==> config.mk <==
export PLATFORM = ihp-sg13g2
export DESIGN_NAME = stopwatch_controller
export DESIGN_NICKNAME = d
export VERILOG_FILES = /design/src/rtl/stopwatch_controller_pkg.sv /design/src/rtl/stopwatch_controller_time_counter.sv /design/src/rtl/stopwatch_controller.sv
export SDC_FILE = /design/constraint.sdc
export NUM_CORES = 1
export LEC_CHECK = 0
export ABC_AREA = 0
export ABC_CLOCK_PERIOD_IN_PS = 1650
export CAP_MARGIN = 20
export CORE_MARGIN = 24
export CORE_UTILIZATION = 55
export CTS_CLUSTER_SIZE = 6
export DETAILED_ROUTE_END_ITERATION = 8
export DONT_BUFFER_PORTS = 1
export GPL_TIMING_DRIVEN = 0
export PLACE_DENSITY = 0.73
export SLEW_MARGIN = 25
export SYNTH_ARGS = -nofsm -noshare
export SYNTH_HDL_FRONTEND = slang
export SYNTH_SLANG_ARGS = --single-unit
==> constraint.sdc <==
create_clock -name clk -period 1.65 [get_ports clk]
set_input_delay 0.165 -clock clk [delete_from_list [all_inputs] [get_ports clk]]
set_output_delay 0.165 -clock clk [all_outputs]
set_load 0.02 [all_outputs]
==> src/rtl/stopwatch_controller_pkg.sv <==
// Shared types and limits for the stopwatch time base.
package stopwatch_controller_pkg;

  localparam int unsigned WIDTH   = 7;
  localparam int unsigned CS_MAX  = 99;
  localparam int unsigned SEC_MAX = 59;
  localparam int unsigned MIN_MAX = 99;

  typedef enum logic [1:0] {
    IDLE = 2'd0,
    RUN  = 2'd1,
    LAP  = 2'd2,
    STOP = 2'd3
  } state_t;

  typedef struct packed {
    logic [WIDTH-1:0] min;
    logic [WIDTH-1:0] sec;
    logic [WIDTH-1:0] cs;
  } time_t;

endpackage

==> src/rtl/stopwatch_controller_time_counter.sv <==
// Cascaded centisecond/second/minute counter; holds at 99:59.99 and flags at_max.
module stopwatch_time_counter
  import stopwatch_controller_pkg::*;
(
  input  logic             clk,
  input  logic             reset,
  input  logic             clr,
  input  logic             tick,
  output logic [WIDTH-1:0] cs,
  output logic [WIDTH-1:0] sec,
  output logic [WIDTH-1:0] min,
  output logic             at_max
);

  logic [WIDTH-1:0] cs_q, sec_q, min_q;
  logic [WIDTH-1:0] cs_d, sec_d, min_d;

  assign at_max = (cs_q == WIDTH'(CS_MAX)) && (sec_q == WIDTH'(SEC_MAX)) &&
                  (min_q == WIDTH'(MIN_MAX));

  always_comb begin
    cs_d  = cs_q;
    sec_d = sec_q;
    min_d = min_q;
    if (clr) begin
      cs_d  = '0;
      sec_d = '0;
      min_d = '0;
    end else if (tick && !at_max) begin
      if (cs_q == WIDTH'(CS_MAX)) begin
        cs_d = '0;
        if (sec_q == WIDTH'(SEC_MAX)) begin
          sec_d = '0;
          min_d = min_q + WIDTH'(1);
        end else begin
          sec_d = sec_q + WIDTH'(1);
        end
      end else begin
        cs_d = cs_q + WIDTH'(1);
      end
    end
  end

  always_ff @(posedge clk) begin
    if (reset) begin
      cs_q  <= '0;
      sec_q <= '0;
      min_q <= '0;
    end else begin
      cs_q  <= cs_d;
      sec_q <= sec_d;
      min_q <= min_d;
    end
  end

  assign cs  = cs_q;
  assign sec = sec_q;
  assign min = min_q;

endmodule

==> src/rtl/stopwatch_controller.sv <==
// Stopwatch sequencer: button edge detect, run/lap/stop FSM, 10 ms prescaler,
// lap freeze register and registered display mux.
module stopwatch_controller
  import stopwatch_controller_pkg::*;
#(
  parameter int unsigned TICK_DIV    = 500000,
  parameter logic        LZ_SUPPRESS = 1'b1
) (
  input  logic       clk,
  input  logic       reset,
  input  logic       btn_ss,
  input  logic       btn_lap,
  input  logic       btn_clr,
  output logic [6:0] sms,
  output logic [6:0] s,
  output logic [6:0] m,
  output logic       lz,
  output logic       running,
  output logic       lap_active,
  output logic       ovf
);

  localparam int unsigned   PW         = (TICK_DIV > 1) ? $clog2(TICK_DIV) : 1;
  localparam logic [PW-1:0] PRESC_LAST = PW'(TICK_DIV - 1);

  state_t        state_q, state_d;
  logic          ss_q, lap_q, clr_q;
  logic          ev_ss, ev_lap, ev_clr;
  logic [PW-1:0] presc_q;
  logic          counting, tick, ovf_hit, lap_load, ovf_q;
  logic [6:0]    cnt_cs, cnt_sec, cnt_min;
  logic          at_max;
  time_t         live, lap_reg, shown;

  assign ev_clr   = btn_clr & ~clr_q;
  assign ev_ss    = btn_ss  & ~ss_q;
  assign ev_lap   = btn_lap & ~lap_q;
  assign counting = (state_q == RUN) || (state_q == LAP);
  assign tick     = counting && (presc_q == PRESC_LAST);
  assign ovf_hit  = tick && at_max;
  assign live     = {cnt_min, cnt_sec, cnt_cs};
  assign shown    = (state_q == LAP) ? lap_reg : live;
  assign ovf      = ovf_q;

  stopwatch_time_counter u_cnt (
    .clk    (clk),
    .reset  (reset),
    .clr    (ev_clr),
    .tick   (tick),
    .cs     (cnt_cs),
    .sec    (cnt_sec),
    .min    (cnt_min),
    .at_max (at_max)
  );

  always_comb begin
    state_d  = state_q;
    lap_load = 1'b0;
    if (ev_clr) begin
      state_d = IDLE;
    end else if (ovf_hit) begin
      state_d = STOP;
    end else begin
      unique case (state_q)
        IDLE: if (ev_ss) state_d = RUN;
        RUN: begin
          if (ev_ss) begin
            state_d = STOP;
          end else if (ev_lap) begin
            state_d  = LAP;
            lap_load = 1'b1;
          end
        end
        LAP: begin
          if (ev_ss)       state_d = STOP;
          else if (ev_lap) state_d = RUN;
        end
        STOP: if (ev_ss && !ovf_q) state_d = RUN;
        default: state_d = IDLE;
      endcase
    end
  end

  always_ff @(posedge clk) begin
    if (reset) begin
      state_q    <= IDLE;
      // History follows the buttons during reset so a button held through
      // reset release is not mistaken for a fresh press.
      ss_q       <= btn_ss;
      lap_q      <= btn_lap;
      clr_q      <= btn_clr;
      presc_q    <= '0;
      lap_reg    <= '0;
      ovf_q      <= 1'b0;
      sms        <= '0;
      s          <= '0;
      m          <= '0;
      lz         <= LZ_SUPPRESS;
      running    <= 1'b0;
      lap_active <= 1'b0;
    end else begin
      state_q <= state_d;
      ss_q    <= btn_ss;
      lap_q   <= btn_lap;
      clr_q   <= btn_clr;

      if (ev_clr)        presc_q <= '0;
      else if (tick)     presc_q <= '0;
      else if (counting) presc_q <= presc_q + PW'(1);

      if (ev_clr)        lap_reg <= '0;
      else if (lap_load) lap_reg <= live;

      if (ev_clr)       ovf_q <= 1'b0;
      else if (ovf_hit) ovf_q <= 1'b1;

      sms        <= shown.cs;
      s          <= shown.sec;
      m          <= shown.min;
      lz         <= LZ_SUPPRESS & (shown.min == '0);
      running    <= (state_d == RUN) || (state_d == LAP);
      lap_active <= (state_d == LAP);
    end
  end

endmodule

-- Word level (Yosys, flattened, before mapping)
Cells that the tools add are included.
- muxes and demuxes: 17
- bitwise operators: 6
- reduce and logical (&&, ||, !) cells: 16
- add/sub/neg operators: 4
- equality and inequality tests: 9
- operators by type and width (kind ; count):
    $add 7x1->7 const B ; 3
    $mux 21 ; 1
    $add 19x1->19 const B ; 1
    $eq 19x19->1 const B ; 1
    $mux 2 ; 8
    $eq 7x7->1 const B ; 2
    $mux 7 ; 2
    $pmux 2 s4 ; 1
    $eq 7x6->1 const B ; 1
    $logic_not 7->1 ; 1
    $eq 2x2->1 const B ; 3
    $logic_and 1x1->1 ; 6
    $mux 1 ; 5
    $eq 2x1->1 const B ; 2
    $and 1x1->1 ; 3
    $not 1->1 ; 3
    $reduce_and 3->1 ; 1
    $reduce_or 3->1 ; 1
    $logic_not 1->1 ; 2
    $logic_not 2->1 ; 1
    $logic_or 1x1->1 ; 2
    $reduce_and 2->1 ; 1
    $reduce_or 2->1 ; 1
- flip-flop bits (word level): 91
- output and inout bits: 25
- input port bits: 5
- word-level logic and storage cells: 70

-- Depth between registers and ports, before layout
Gate-level depths: netlist of run 1.
- depth after elaboration: 9
- gate-level depth with buffers: 9
- depth with buffers taken out: 5

-- Hierarchy
From an unflattened synthesis of run 1, not the netlist that was laid out.
- cell total of the unflattened synthesis: 459
- area, all modules: 7908.9 µm²
- modules (own cells, without submodules) (module ; cells each ; instances ; area each (µm²)):
    stopwatch_controller ; 335 ; 1 ; 5858.6
    stopwatch_time_counter ; 124 ; 1 ; 2050.3

-- Worst setup path after synthesis of run 1
OpenSTA, ideal clock, no wires.
- path type: reg-to-reg
- start point: register state_q[0]
- end point: register u_cnt.cs_q[1], in the netlist u_cnt.cs[1]
- setup time: 122 ps
- buffers on the path: 4
- path slack: 277 ps
- cell stages (with the launch flop): 10
- clock period less this slack: 1373 ps
- required time: 1528 ps
- arrival time: 1251 ps
- cells stage by stage: dfrbpq_1 -> buf_8 -> xor2_1 -> nand2b_1 -> buf_4 -> or3_1 -> buf_2 -> buf_2 -> nor3_1 -> mux2_1
- longest elaborated chain between the ends: 4
- elaborated cells on any way between the ends: 5
- those cells by class: eq/ne: 2; reduce/logical: 3
- ends and longest elaborated chain (item ; RTL line ; RTL):
    start, declared ; stopwatch_controller.sv:26 ; state_t state_q, state_d;
    start signal, assigned ; stopwatch_controller.sv:102 ; state_q <= state_d;
    $eq 2x1->1 / $eq 2x2->1 (equally long branches) ; stopwatch_controller.sv:38 ; assign counting = (state_q == RUN) || (state_q == LAP);
    $logic_or 1x1->1 (*) ; stopwatch_controller.sv:38 ;
    $logic_and 1x1->1 (*) ; stopwatch_controller.sv:39 ; assign tick = counting && (presc_q == PRESC_LAST);
    $logic_and 1x1->1 (*) ; stopwatch_controller_time_counter.sv:29 ; end else if (tick && !at_max) begin
    end signal, assigned ; stopwatch_controller_time_counter.sv:50 ; cs_q <= cs_d;
    end, declared ; stopwatch_controller_time_counter.sv:15 ; logic [WIDTH-1:0] cs_q, sec_q, min_q;
Mark *: on every way between the ends. The rest lies on a longest branch, timed or not.
A chain may end at the register's enable or synchronous reset.

-- Final worst setup path of run 1
- start point: register presc_q[3]
- end point: register u_cnt.cs_q[1], in the netlist u_cnt.cs[1]
- longest elaborated chain between the ends: 3
- ends and longest elaborated chain (item ; RTL line ; RTL):
    start, declared ; stopwatch_controller.sv:29 ; logic [PW-1:0] presc_q;
    start signal, assigned ; stopwatch_controller.sv:109 ; else if (counting) presc_q <= presc_q + PW'(1);
    $eq 19x19->1 ; stopwatch_controller.sv:39 ;
    $logic_and 1x1->1 ; stopwatch_controller.sv:39 ;
    $logic_and 1x1->1 ; stopwatch_controller_time_counter.sv:29 ;
Every way passes these cells.

==> flow_metrics.tcl, run 1 <==
set metrics [dict create \
    violations "max-fanout violations" \
    worst_pin_slew_ps 387 \
    grt_pass1_wl_um 23700 \
    cp.required_ps 1880 \
    swShare 0.147 \
    n_fill_cell 724 \
    route.metal3.wl_um 6470 \
    grt_use_total 0.0710 \
    largest_register_ffs 21 \
    die_x_um 173 \
    skew_ps 6.16 \
    grt_max_degree 17 \
    grt_pass1_vias 3758 \
    clk_path_buf_depth 2 \
    seqPwrFrac 0.676 \
    holdCritPathClass "input pin to register" \
    rr_worst_depth 10 \
    tap_cells 0 \
    vias 3615 \
    hpwl_um 11100 \
    synth_seq_cells 91 \
    peakVddDrop_uv 6780 \
    synth.distinct_cells 36 \
    power_density_mw_per_mm2 442 \
    yosysTopAreaCell "dfrbpq_1" \
    drv_fanout 1 \
    multiInputGateArea_sq_mm 0.00358 \
    h-tree-depth 4 \
    syn-instance-count 483 \
    period_minus_slack_ps 1590 \
    setup_violations 0 \
    synthTopCellsByCount "dfrbpq_1, nand2_1, nor2_1, and2_1, a21oi_1" \
    cts.sink_count 91 \
    port_buffers 0 \
    reg2reg_slack_ps 60 \
    drt_wl_total_um 14800 \
    dr.pass1.iters 4 \
    drt_iter0_markers 216 \
    relSlewSlack 0.846 \
    p_comb_frac 0.032 \
    worstHoldStart "reset" \
    internal_power_w 0.00378 \
    critical_path_class "register to register" \
    coreArea_sq_mm 0.0150 \
    hold_viol 0 \
    start_kind "register" \
    metal2Wirelength_um 7630 \
    synth_area_sq_mm 0.00853 \
    viasPerCell 5.74 \
    cts_tree "built" \
    arrival_ps 1820 \
    antenna_found_initial 0 \
    end_kind "register" \
    maxCapViolCount 0 \
    wl_per_cell_um 23.5 \
    die_height_um 173 \
    clkLatencyLatePin_ps 340 \
    critPathMostFrequentCell "buf_4" \
    hold_end "m[6]$_SDFF_PP0_" \
    fin_total_pwr_w 0.00443 \
    r2r_end "u_cnt.cs[1]$_SDFFE_PP0P_" \
    clock-root-buffer "buf_4" \
    yosys-top-cells-area "dfrbpq_1, mux2_1, nand2_1" \
    outcome "complete, but fails checks" \
    yosysMostFrequentCell "dfrbpq_1" \
    power.switching_w 0.000652 \
    r2r-start "presc_q[3]$_SDFFE_PP0P_" \
    yosysTopAreaCellShare 0.522 \
    power.share.clock 0.292 \
    clkTransAtPathRegs_ps 40 \
    slew_viol_final 0 \
    crit_chain "nand4_1 -> nand2b_1 -> buf_4 -> buf_4 -> or3_1 -> buf_8 -> buf_2 -> buf_4 -> nor3_2 -> mux2_1" \
    diodes 0 \
    ant_nets 0 \
    ys.warnings.count 1 \
    num_rows 32 \
    initial_core_util 0.567 \
    critPathLaunch "presc_q[3]$_SDFFE_PP0P_" \
    dieArea_sq_mm 0.0298 \
    yosysSeqAreaShare 0.522 \
    overflow 0 \
    syn_to_final_growth_pct 17.4 \
    postLayoutCoreUtil 0.666 \
    place_congestion 0.446 \
    area.sequential_sq_mm 0.00446 \
    cp_max_fo 8 \
    pin_count 30 \
    slowest_delay_ps 220 \
    cts_buffers 17 \
    p_leak_nw 367 \
    hold_depth 2 \
    route.metal4.wl_um 690 \
    ys.flop_type "dfrbpq_1" \
    max_freq_ghz 0.628 \
    crit_slowest_cell "dfrbpq_1" \
    drive_above_1_share 0.0921 \
    finalCritPeriodShare 0.965 \
    nets 632 \
    avgSynthCellArea_sq_um 17.7 \
    drcViolationCount 0 \
]
==> layer usage <==
layer	part of all wire	up-vias	GRT usage
Metal3	0.44	80	0.113
Metal2	0.52	1632	0.178
Metal4	0.047	2	0.000306
Metal1	-	1901	-
Metal5	0.0016	-	0
==> power by group through the flow <==
stage               registers (W)  logic [W]  clock network, W
global route              0.00299   0.000162           0.00141
finish                    0.00299   0.000143           0.00129
global placement          0.00302   0.000113                 0
floorplan                 0.00302  0.0000876                 0
detailed placement        0.00302   0.000127                 0
CTS                       0.00299   0.000140           0.00132
==> how the worst max path moves through the flow <==
stage,cells after the start,slack (ps),endpoint
2_1_floorplan,9,280,u_cnt.cs[1]$_SDFFE_PP0P_
3_3_place_gp,8,70,u_cnt.cs[1]$_SDFFE_PP0P_
3_5_place_dp,13,-800,lap_reg[20]$_SDFFE_PP0P_
4_1_cts,9,20,lap_reg[20]$_SDFFE_PP0P_
5_1_grt,12,-3,u_cnt.cs[1]$_SDFFE_PP0P_
6_report,10,60,u_cnt.cs[1]$_SDFFE_PP0P_
==> final cells by class <==
class	instances	share of cell area
Buffer	34	0.0442
Clock buffer	17	0.0391
Clock inverter	5	0.00272
Inverter	12	0.00652
Multi-Input combinational cell	344	0.358
Sequential cell	91	0.445
Tie cell	91	0.0659
Timing Repair Buffer	36	0.0384
==> logic make-up after synthesis <==
logic type,Yosys count,synth area share
AND/OR/NAND/NOR,236,0.250
buffers and inverters,47,0.0606
AO/OA/AOI/OAI,53,0.0589
flip-flops,91,0.522
other,1,0.000851
multiplexers,30,0.0642
XOR/XNOR,25,0.0425
==> placed cells by master (no fill, tap or decap), types with 2 or more instances in the layout <==
master         instances
xnor2_1               16
a21o_1                 2
nor3_2                 2
nand3b_1               3
or4_1                  6
buf_4                  8
nor2b_1                7
buf_8                 28
nand4_1               11
and3_1                 5
buf_2                  4
nand3_1               12
and2_1                43
o21ai_1               13
nor4_1                 8
nand2b_1               5
dlygate4sd3_1          3
and4_1                 3
a22oi_1                2
xor2_1                 9
mux2_1                28
tiehi                 91
nor3_1                13
dfrbpq_1              88
dfrbpq_2               3
a21oi_1               34
nor4_2                 4
nor2_1                46
buf_1                 43
nand2_2                3
nand2_1               56
or3_1                  6
inv_1                 17
mux2_2                 2
==> what timing repair did <==
item / in CTS / in global routing
endpoints found under the setup margin: 62 / 29
setup buffers: 4 / 9
gates resized for setup: 18 / 10
hold buffers: 3 / 0
hold endpoints to repair: 3 / 0
pin swaps: 2 / 7
==> metrics by stage <==
step / setup TNS, ps / hold slack (ps) / worst slack [ps] / instance area, sq um / instances
6_report: 0 / 71.6 / 57.7 / 10000 / 630
4_1_cts: 0 / 57.0 / 16.4 / 9920 / 622
3_5_place_dp: -18120 / 198 / -795 / 9330 / 593
5_1_grt: -2.87 / 61.0 / -2.87 / 10000 / 630
3_3_place_gp: 0 / 198 / 71.8 / 9190 / 573
2_1_floorplan: 0 / 197 / 277 / 9190 / 573
==> worst max-delay path: cells and delay by family (launching register included) <==
kind / cells / cell delay [ps]
buf+inv: 5 / 470
flops: 1 / 220
mux: 1 / 180
simple gates: 4 / 610
Power figures use the tool's default switching activity.
==> run 2, diff against run 1 <==
--- a/config.mk
+++ b/config.mk
@@ -8,7 +8,6 @@
 export ABC_AREA = 0
 export ABC_CLOCK_PERIOD_IN_PS = 1650
 export CAP_MARGIN = 20
-export CORE_MARGIN = 24
 export CORE_UTILIZATION = 55
 export CTS_CLUSTER_SIZE = 6
 export DETAILED_ROUTE_END_ITERATION = 8
==> constraint.sdc (replaced) <==
create_clock -name clk -period 1.65 [get_ports clk]
set_input_delay 0.165 -clock clk [delete_from_list [all_inputs] [get_ports clk]]
set_output_delay 0.165 -clock clk [all_outputs]
set_load 0.005 [all_outputs]
==> run 2 against run 1 <==
The flow still finishes with violations (max-fanout violations). Combinational power about the same. Critical endpoint is now lap_reg[20]$_SDFFE_PP0P_. Clock power hardly changed. First-iteration DRC count fell by 1.9%. Sequential cell count stayed put. Cell count is 0.32% higher. Sequential share of layout area shrank 0.12 points. Power hardly changed. Non-clock buffer count grew 2. Sequential power about the same. Largest cell class unchanged. Via count hardly changed. Highest routed layer is now Metal4. Wire length shrank 0.10%.
==> flow_metrics.tcl, run 2 (synthesis gave the netlist of run 1 again) <==
set metrics [dict create \
    coreArea_sq_mm 0.0150 \
    cp.required_ps 1870 \
    drcViolationCount 0 \
    hold_depth 2 \
    peakVddDrop_uv 5870 \
    start_kind "register" \
    rr_worst_depth 11 \
    cts_tree "built" \
    clock-root-buffer "buf_4" \
    setup-tns-final_ps 0 \
    drive_above_1_share 0.0918 \
    grt_pass1_wl_um 23800 \
    most-common-layout-cells "tiehi, dfrbpq_1, nand2_1, nor2_1, buf_1" \
    die_x_um 160 \
    maxCapViolCount 0 \
    max_freq_ghz 0.640 \
    period_minus_slack_ps 1560 \
    place_ws_ps -762 \
    nets 634 \
    grt_pass1_vias 3742 \
    arrival_ps 1780 \
    power.share.clock 0.292 \
    cp_max_fo 8 \
    postLayoutCoreUtil 0.671 \
    dr.pass1.iters 4 \
    syn_to_final_growth_pct 17.8 \
    slew_viol_final 0 \
    clkLatencyLatePin_ps 340 \
    drt_wl_total_um 14800 \
    diodes 0 \
    clkTransAtPathRegs_ps 40 \
    critical_path_class "register to register" \
    drv_fanout 1 \
    hold_viol 0 \
    power_density_mw_per_mm2 440 \
    internal_power_w 0.00377 \
    clk_path_buf_depth 2 \
    setup_violations 0 \
    initial_core_util 0.570 \
    fin_total_pwr_w 0.00442 \
    dieArea_sq_mm 0.0255 \
    place_congestion 0.465 \
    grt_use_total 0.0816 \
    skew_ps 3.84 \
    fin_cells 632 \
    ant_nets 0 \
    cts.sink_count 91 \
    vias 3617 \
    fin_ws_ps 87.0 \
    num_rows 32 \
    hpwl_um 10900 \
    worst_pin_slew_ps 358 \
    multiInputGateArea_sq_mm 0.00359 \
    p_comb_frac 0.032 \
    swShare 0.147 \
    n_fill_cell 695 \
    overflow 0 \
    power.switching_w 0.000651 \
    viasPerCell 5.72 \
    tap_cells 0 \
    finalCritPeriodShare 0.947 \
    holdCritPathClass "input pin to register" \
    wl_per_cell_um 23.4 \
    outcome "complete, but fails checks" \
    violations "max-fanout violations" \
    final_common_cell "tiehi" \
    placed_cells 593 \
    antenna_found_initial 0 \
    drt_iter0_markers 212 \
    relSlewSlack 0.857 \
    seqPwrFrac 0.676 \
    area.sequential_sq_mm 0.00447 \
    end_kind "register" \
    pin_count 30 \
    grt_max_degree 17 \
    cts_buffers 17 \
    p_leak_nw 364 \
    largest_register_ffs 21 \
    die_height_um 160 \
    h-tree-depth 4 \
    port_buffers 0 \
]
[run 2: cell types whose count changed in the layout (fill, tap and decap cells not counted), sizes merged]
cell  previous run  this run
buf             84        86
[run 2: critical path, cell delays in order (launching register included)]
cell      delay, ps
dfrbpq_2        210
or2_1           110
buf_1           110
or3_1           170
buf_4            90
nor4_2          150
buf_1           110
a21oi_2          90
buf_8           110
buf_16           80
buf_16           80
mux2_1          130
[run 2: per-layer routing]
layer	up-vias	global-route usage	wire, um
Metal1	1912	-	-
Metal2	1598	0.203	7700
Metal3	107	0.131	6510
Metal4	0	0.00159	580
Metal5	-	0	0
[run 2: final cells by class]
| cell class | count | area share |
|---|---|---|
| Timing Repair Buffer | 40 | 0.0455 |
| Buffer | 32 | 0.0394 |
| Clock inverter | 5 | 0.00271 |
| Clock buffer | 17 | 0.0390 |
| Multi-Input combinational cell | 344 | 0.357 |
| Tie cell | 91 | 0.0657 |
| Sequential cell | 91 | 0.444 |
| Inverter | 12 | 0.00650 |
[run 2: path summary, 6_finish.rpt]
| kind | startpoint | to | slack, ps |
|---|---|---|---|
| max | u_cnt.cs[3]$_SDFFE_PP0P_ | lap_reg[20]$_SDFFE_PP0P_ | 90 |
| min | reset | m[6]$_SDFF_PP0_ | 90 |
| max reg2reg | u_cnt.cs[3]$_SDFFE_PP0P_ | lap_reg[20]$_SDFFE_PP0P_ | 90 |
| min reg2reg | lap_reg[10]$_SDFFE_PP0P_ | s[3]$_SDFF_PP0_ | 290 |
[run 2: timing repair]
action                                  in CTS  in global routing
setup buffers                                8                 12
endpoints found under the setup margin      61                 37
resized for setup                           18                 16
pin swaps                                    2                  5
endpoints found under the hold margin        3                  0
hold buffers                                 3                  0
[run 2: per-stage QoR]
step                area (sq um)  hold WS (ps)
CTS                         9930          70.6
detailed placement          9330           198
global placement            9190           198
finish                     10100          86.7
global route               10100          94.5
floorplan                   9190           197
[run 2: power by group through the flow]
stage / Sequential (W) / Combinational (W) / Clock [W]
2_1_floorplan: 0.00302 / 0.0000876 / 0
3_3_place_gp: 0.00302 / 0.000112 / 0
3_5_place_dp: 0.00302 / 0.000126 / 0
4_1_cts: 0.00299 / 0.000139 / 0.00133
5_1_grt: 0.00299 / 0.000158 / 0.00142
6_report: 0.00299 / 0.000140 / 0.00129
==> run 3, diff against run 2 <==
--- a/config.mk
+++ b/config.mk
@@ -8,12 +8,12 @@
 export ABC_AREA = 0
 export ABC_CLOCK_PERIOD_IN_PS = 1650
 export CAP_MARGIN = 20
-export CORE_UTILIZATION = 55
+export CORE_UTILIZATION = 60
 export CTS_CLUSTER_SIZE = 6
 export DETAILED_ROUTE_END_ITERATION = 8
 export DONT_BUFFER_PORTS = 1
 export GPL_TIMING_DRIVEN = 0
-export PLACE_DENSITY = 0.73
+export PLACE_DENSITY = 0.79
 export SLEW_MARGIN = 25
 export SYNTH_ARGS = -nofsm -noshare
 export SYNTH_HDL_FRONTEND = slang
==> run 3 against run 2 <==
The flow still finishes with violations (max-fanout violations). Sequential cell count unchanged. Wire length fell by 1.5%. Combinational power about the same. Critical endpoint is now lap_reg[6]$_SDFFE_PP0P_. Largest cell class unchanged.
==> flow_metrics.tcl, run 3 (synthesis gave the netlist of run 1 again) <==
set metrics [dict create \
    metal2_usage 0.229 \
    clkLatencyLatePin_ps 330 \
    finalCritPeriodShare 0.953 \
    arrival_ps 1790 \
    die_x_um 154 \
    relSlewSlack 0.853 \
    hold_viol 0 \
    cts_tree "built" \
    cp_max_fo 7 \
    p_comb_frac 0.032 \
    setup_violations 0 \
    p_leak_nw 296 \
    port_buffers 0 \
    drt_wl_total_um 14600 \
    skew_ps 5.98 \
    metal3_usage 0.133 \
    coreArea_sq_mm 0.0139 \
    top_usage_layer "Metal2" \
    power_density_mw_per_mm2 438 \
    clk_path_buf_depth 2 \
    wl_per_cell_um 23.0 \
    grt_pass1_vias 3699 \
    fin_total_pwr_w 0.00441 \
    period_minus_slack_ps 1570 \
    final_area_sq_mm 0.0101 \
    antenna_found_initial 0 \
    worst_pin_slew_ps 369 \
    syn_to_final_growth_pct 18.2 \
    overflow 0 \
    clock-root-buffer "buf_4" \
    grt_use_total 0.0876 \
    drv_fanout 1 \
    power.share.clock 0.290 \
    power.switching_w 0.000638 \
    maxCapViolCount 0 \
    critical_path_class "register to register" \
    swShare 0.145 \
    drt_iter0_markers 169 \
    place_area_sq_mm 0.00933 \
    grt_pass1_wl_um 23900 \
    viasPerCell 5.79 \
    end_kind "register" \
    initial_core_util 0.614 \
    nets 635 \
    drcViolationCount 0 \
    h-tree-depth 4 \
    ant_nets 0 \
    cts.sink_count 91 \
    setup-tns-final_ps 0 \
    violations "max-fanout violations" \
    diodes 0 \
    tap_cells 0 \
    cp.required_ps 1870 \
    hpwl_um 10900 \
    slew_viol_final 0 \
    peakVddDrop_uv 5340 \
    num_rows 31 \
    n_fill_cell 611 \
    die_height_um 154 \
    cts_buffers 17 \
    holdCritPathClass "input pin to register" \
    drive_above_1_share 0.0916 \
    final_common_cell "tiehi" \
    largest_register_ffs 21 \
    start_kind "register" \
    dieArea_sq_mm 0.0238 \
    dr.pass1.iters 4 \
    internal_power_w 0.00378 \
    most-common-layout-cells "tiehi, dfrbpq_1, nand2_1, nor2_1, buf_1" \
    clkTransAtPathRegs_ps 30 \
    seqPwrFrac 0.678 \
    pin_count 30 \
    max_freq_ghz 0.636 \
    place_congestion 0.466 \
    use_metal4 0 \
    vias 3664 \
    outcome "complete, but fails checks" \
    grt_max_degree 17 \
]
[run 3: changes by cell type in the layout (fill, tap and decap cells not counted), sizes merged]
cell / delta
buf: +1
[run 3: area by class of cell]
class,instances,area [sq um],area share
Sequential cell,91,4460,0.442
Multi-Input combinational cell,344,3580,0.355
Tie cell,91,660,0.0655
Timing Repair Buffer,40,450,0.0446
Buffer,33,445,0.0441
Clock buffer,17,392,0.0389
Inverter,12,65.3,0.00648
Clock inverter,5,27.2,0.00270
[run 3: final timing paths]
check / slack [ps] / cells past startpoint / start / endpoint
setup / recovery: 80 / 8 / u_cnt.cs[2]$_SDFFE_PP0P_ / lap_reg[6]$_SDFFE_PP0P_
hold / removal: 80 / 2 / reset / m[6]$_SDFF_PP0_
setup reg to reg: 80 / 8 / u_cnt.cs[2]$_SDFFE_PP0P_ / lap_reg[6]$_SDFFE_PP0P_
hold reg to reg: 300 / 2 / lap_reg[5]$_SDFFE_PP0P_ / sms[5]$_SDFF_PP0_
[run 3: timing repair]
action,4_1_cts,5_1_grt
setup buffers,3,14
pin swaps,3,7
endpoints found under the setup margin,62,31
resized for setup,20,12
hold buffers,3,0
hold endpoints to repair,3,0
[run 3: critical path, stage by stage, from the launching register on]
cell and delay (ps):
dfrbpq_1 180, buf_8 80, nand3b_1 170, or3_1 210
buf_8 90, nor4_2 170, buf_1 180, a21o_1 200
mux2_1 180
[run 3: layer usage]
metal | wire, um | vias up | share of wire
Metal4 | 548 | 0 | 0.038
Metal5 | 0 | - | 0
Metal2 | 7730 | 1656 | 0.53
Metal1 | - | 1909 | -
Metal3 | 6300 | 99 | 0.43
[run 3: power by group through the flow]
| stage | clock [W] | sequential (W) | combinational, W |
|---|---|---|---|
| after floorplan | 0 | 0.00302 | 0.0000876 |
| after global placement | 0 | 0.00302 | 0.000112 |
| after detailed placement | 0 | 0.00302 | 0.000125 |
| after CTS | 0.00131 | 0.00299 | 0.000137 |
| after global routing | 0.00140 | 0.00299 | 0.000159 |
| final | 0.00128 | 0.00299 | 0.000143 |
[run 3: per-stage QoR]
step	instances	hold slack, ps	setup slack, ps	utilization
3_5_place_dp	593	198	-782	0.672
4_1_cts	621	66.7	8.60	0.714
2_1_floorplan	573	197	277	-
6_report	633	80.2	77.7	0.726
3_3_place_gp	573	198	68.7	0.661
5_1_grt	633	62.9	-9.16	0.726
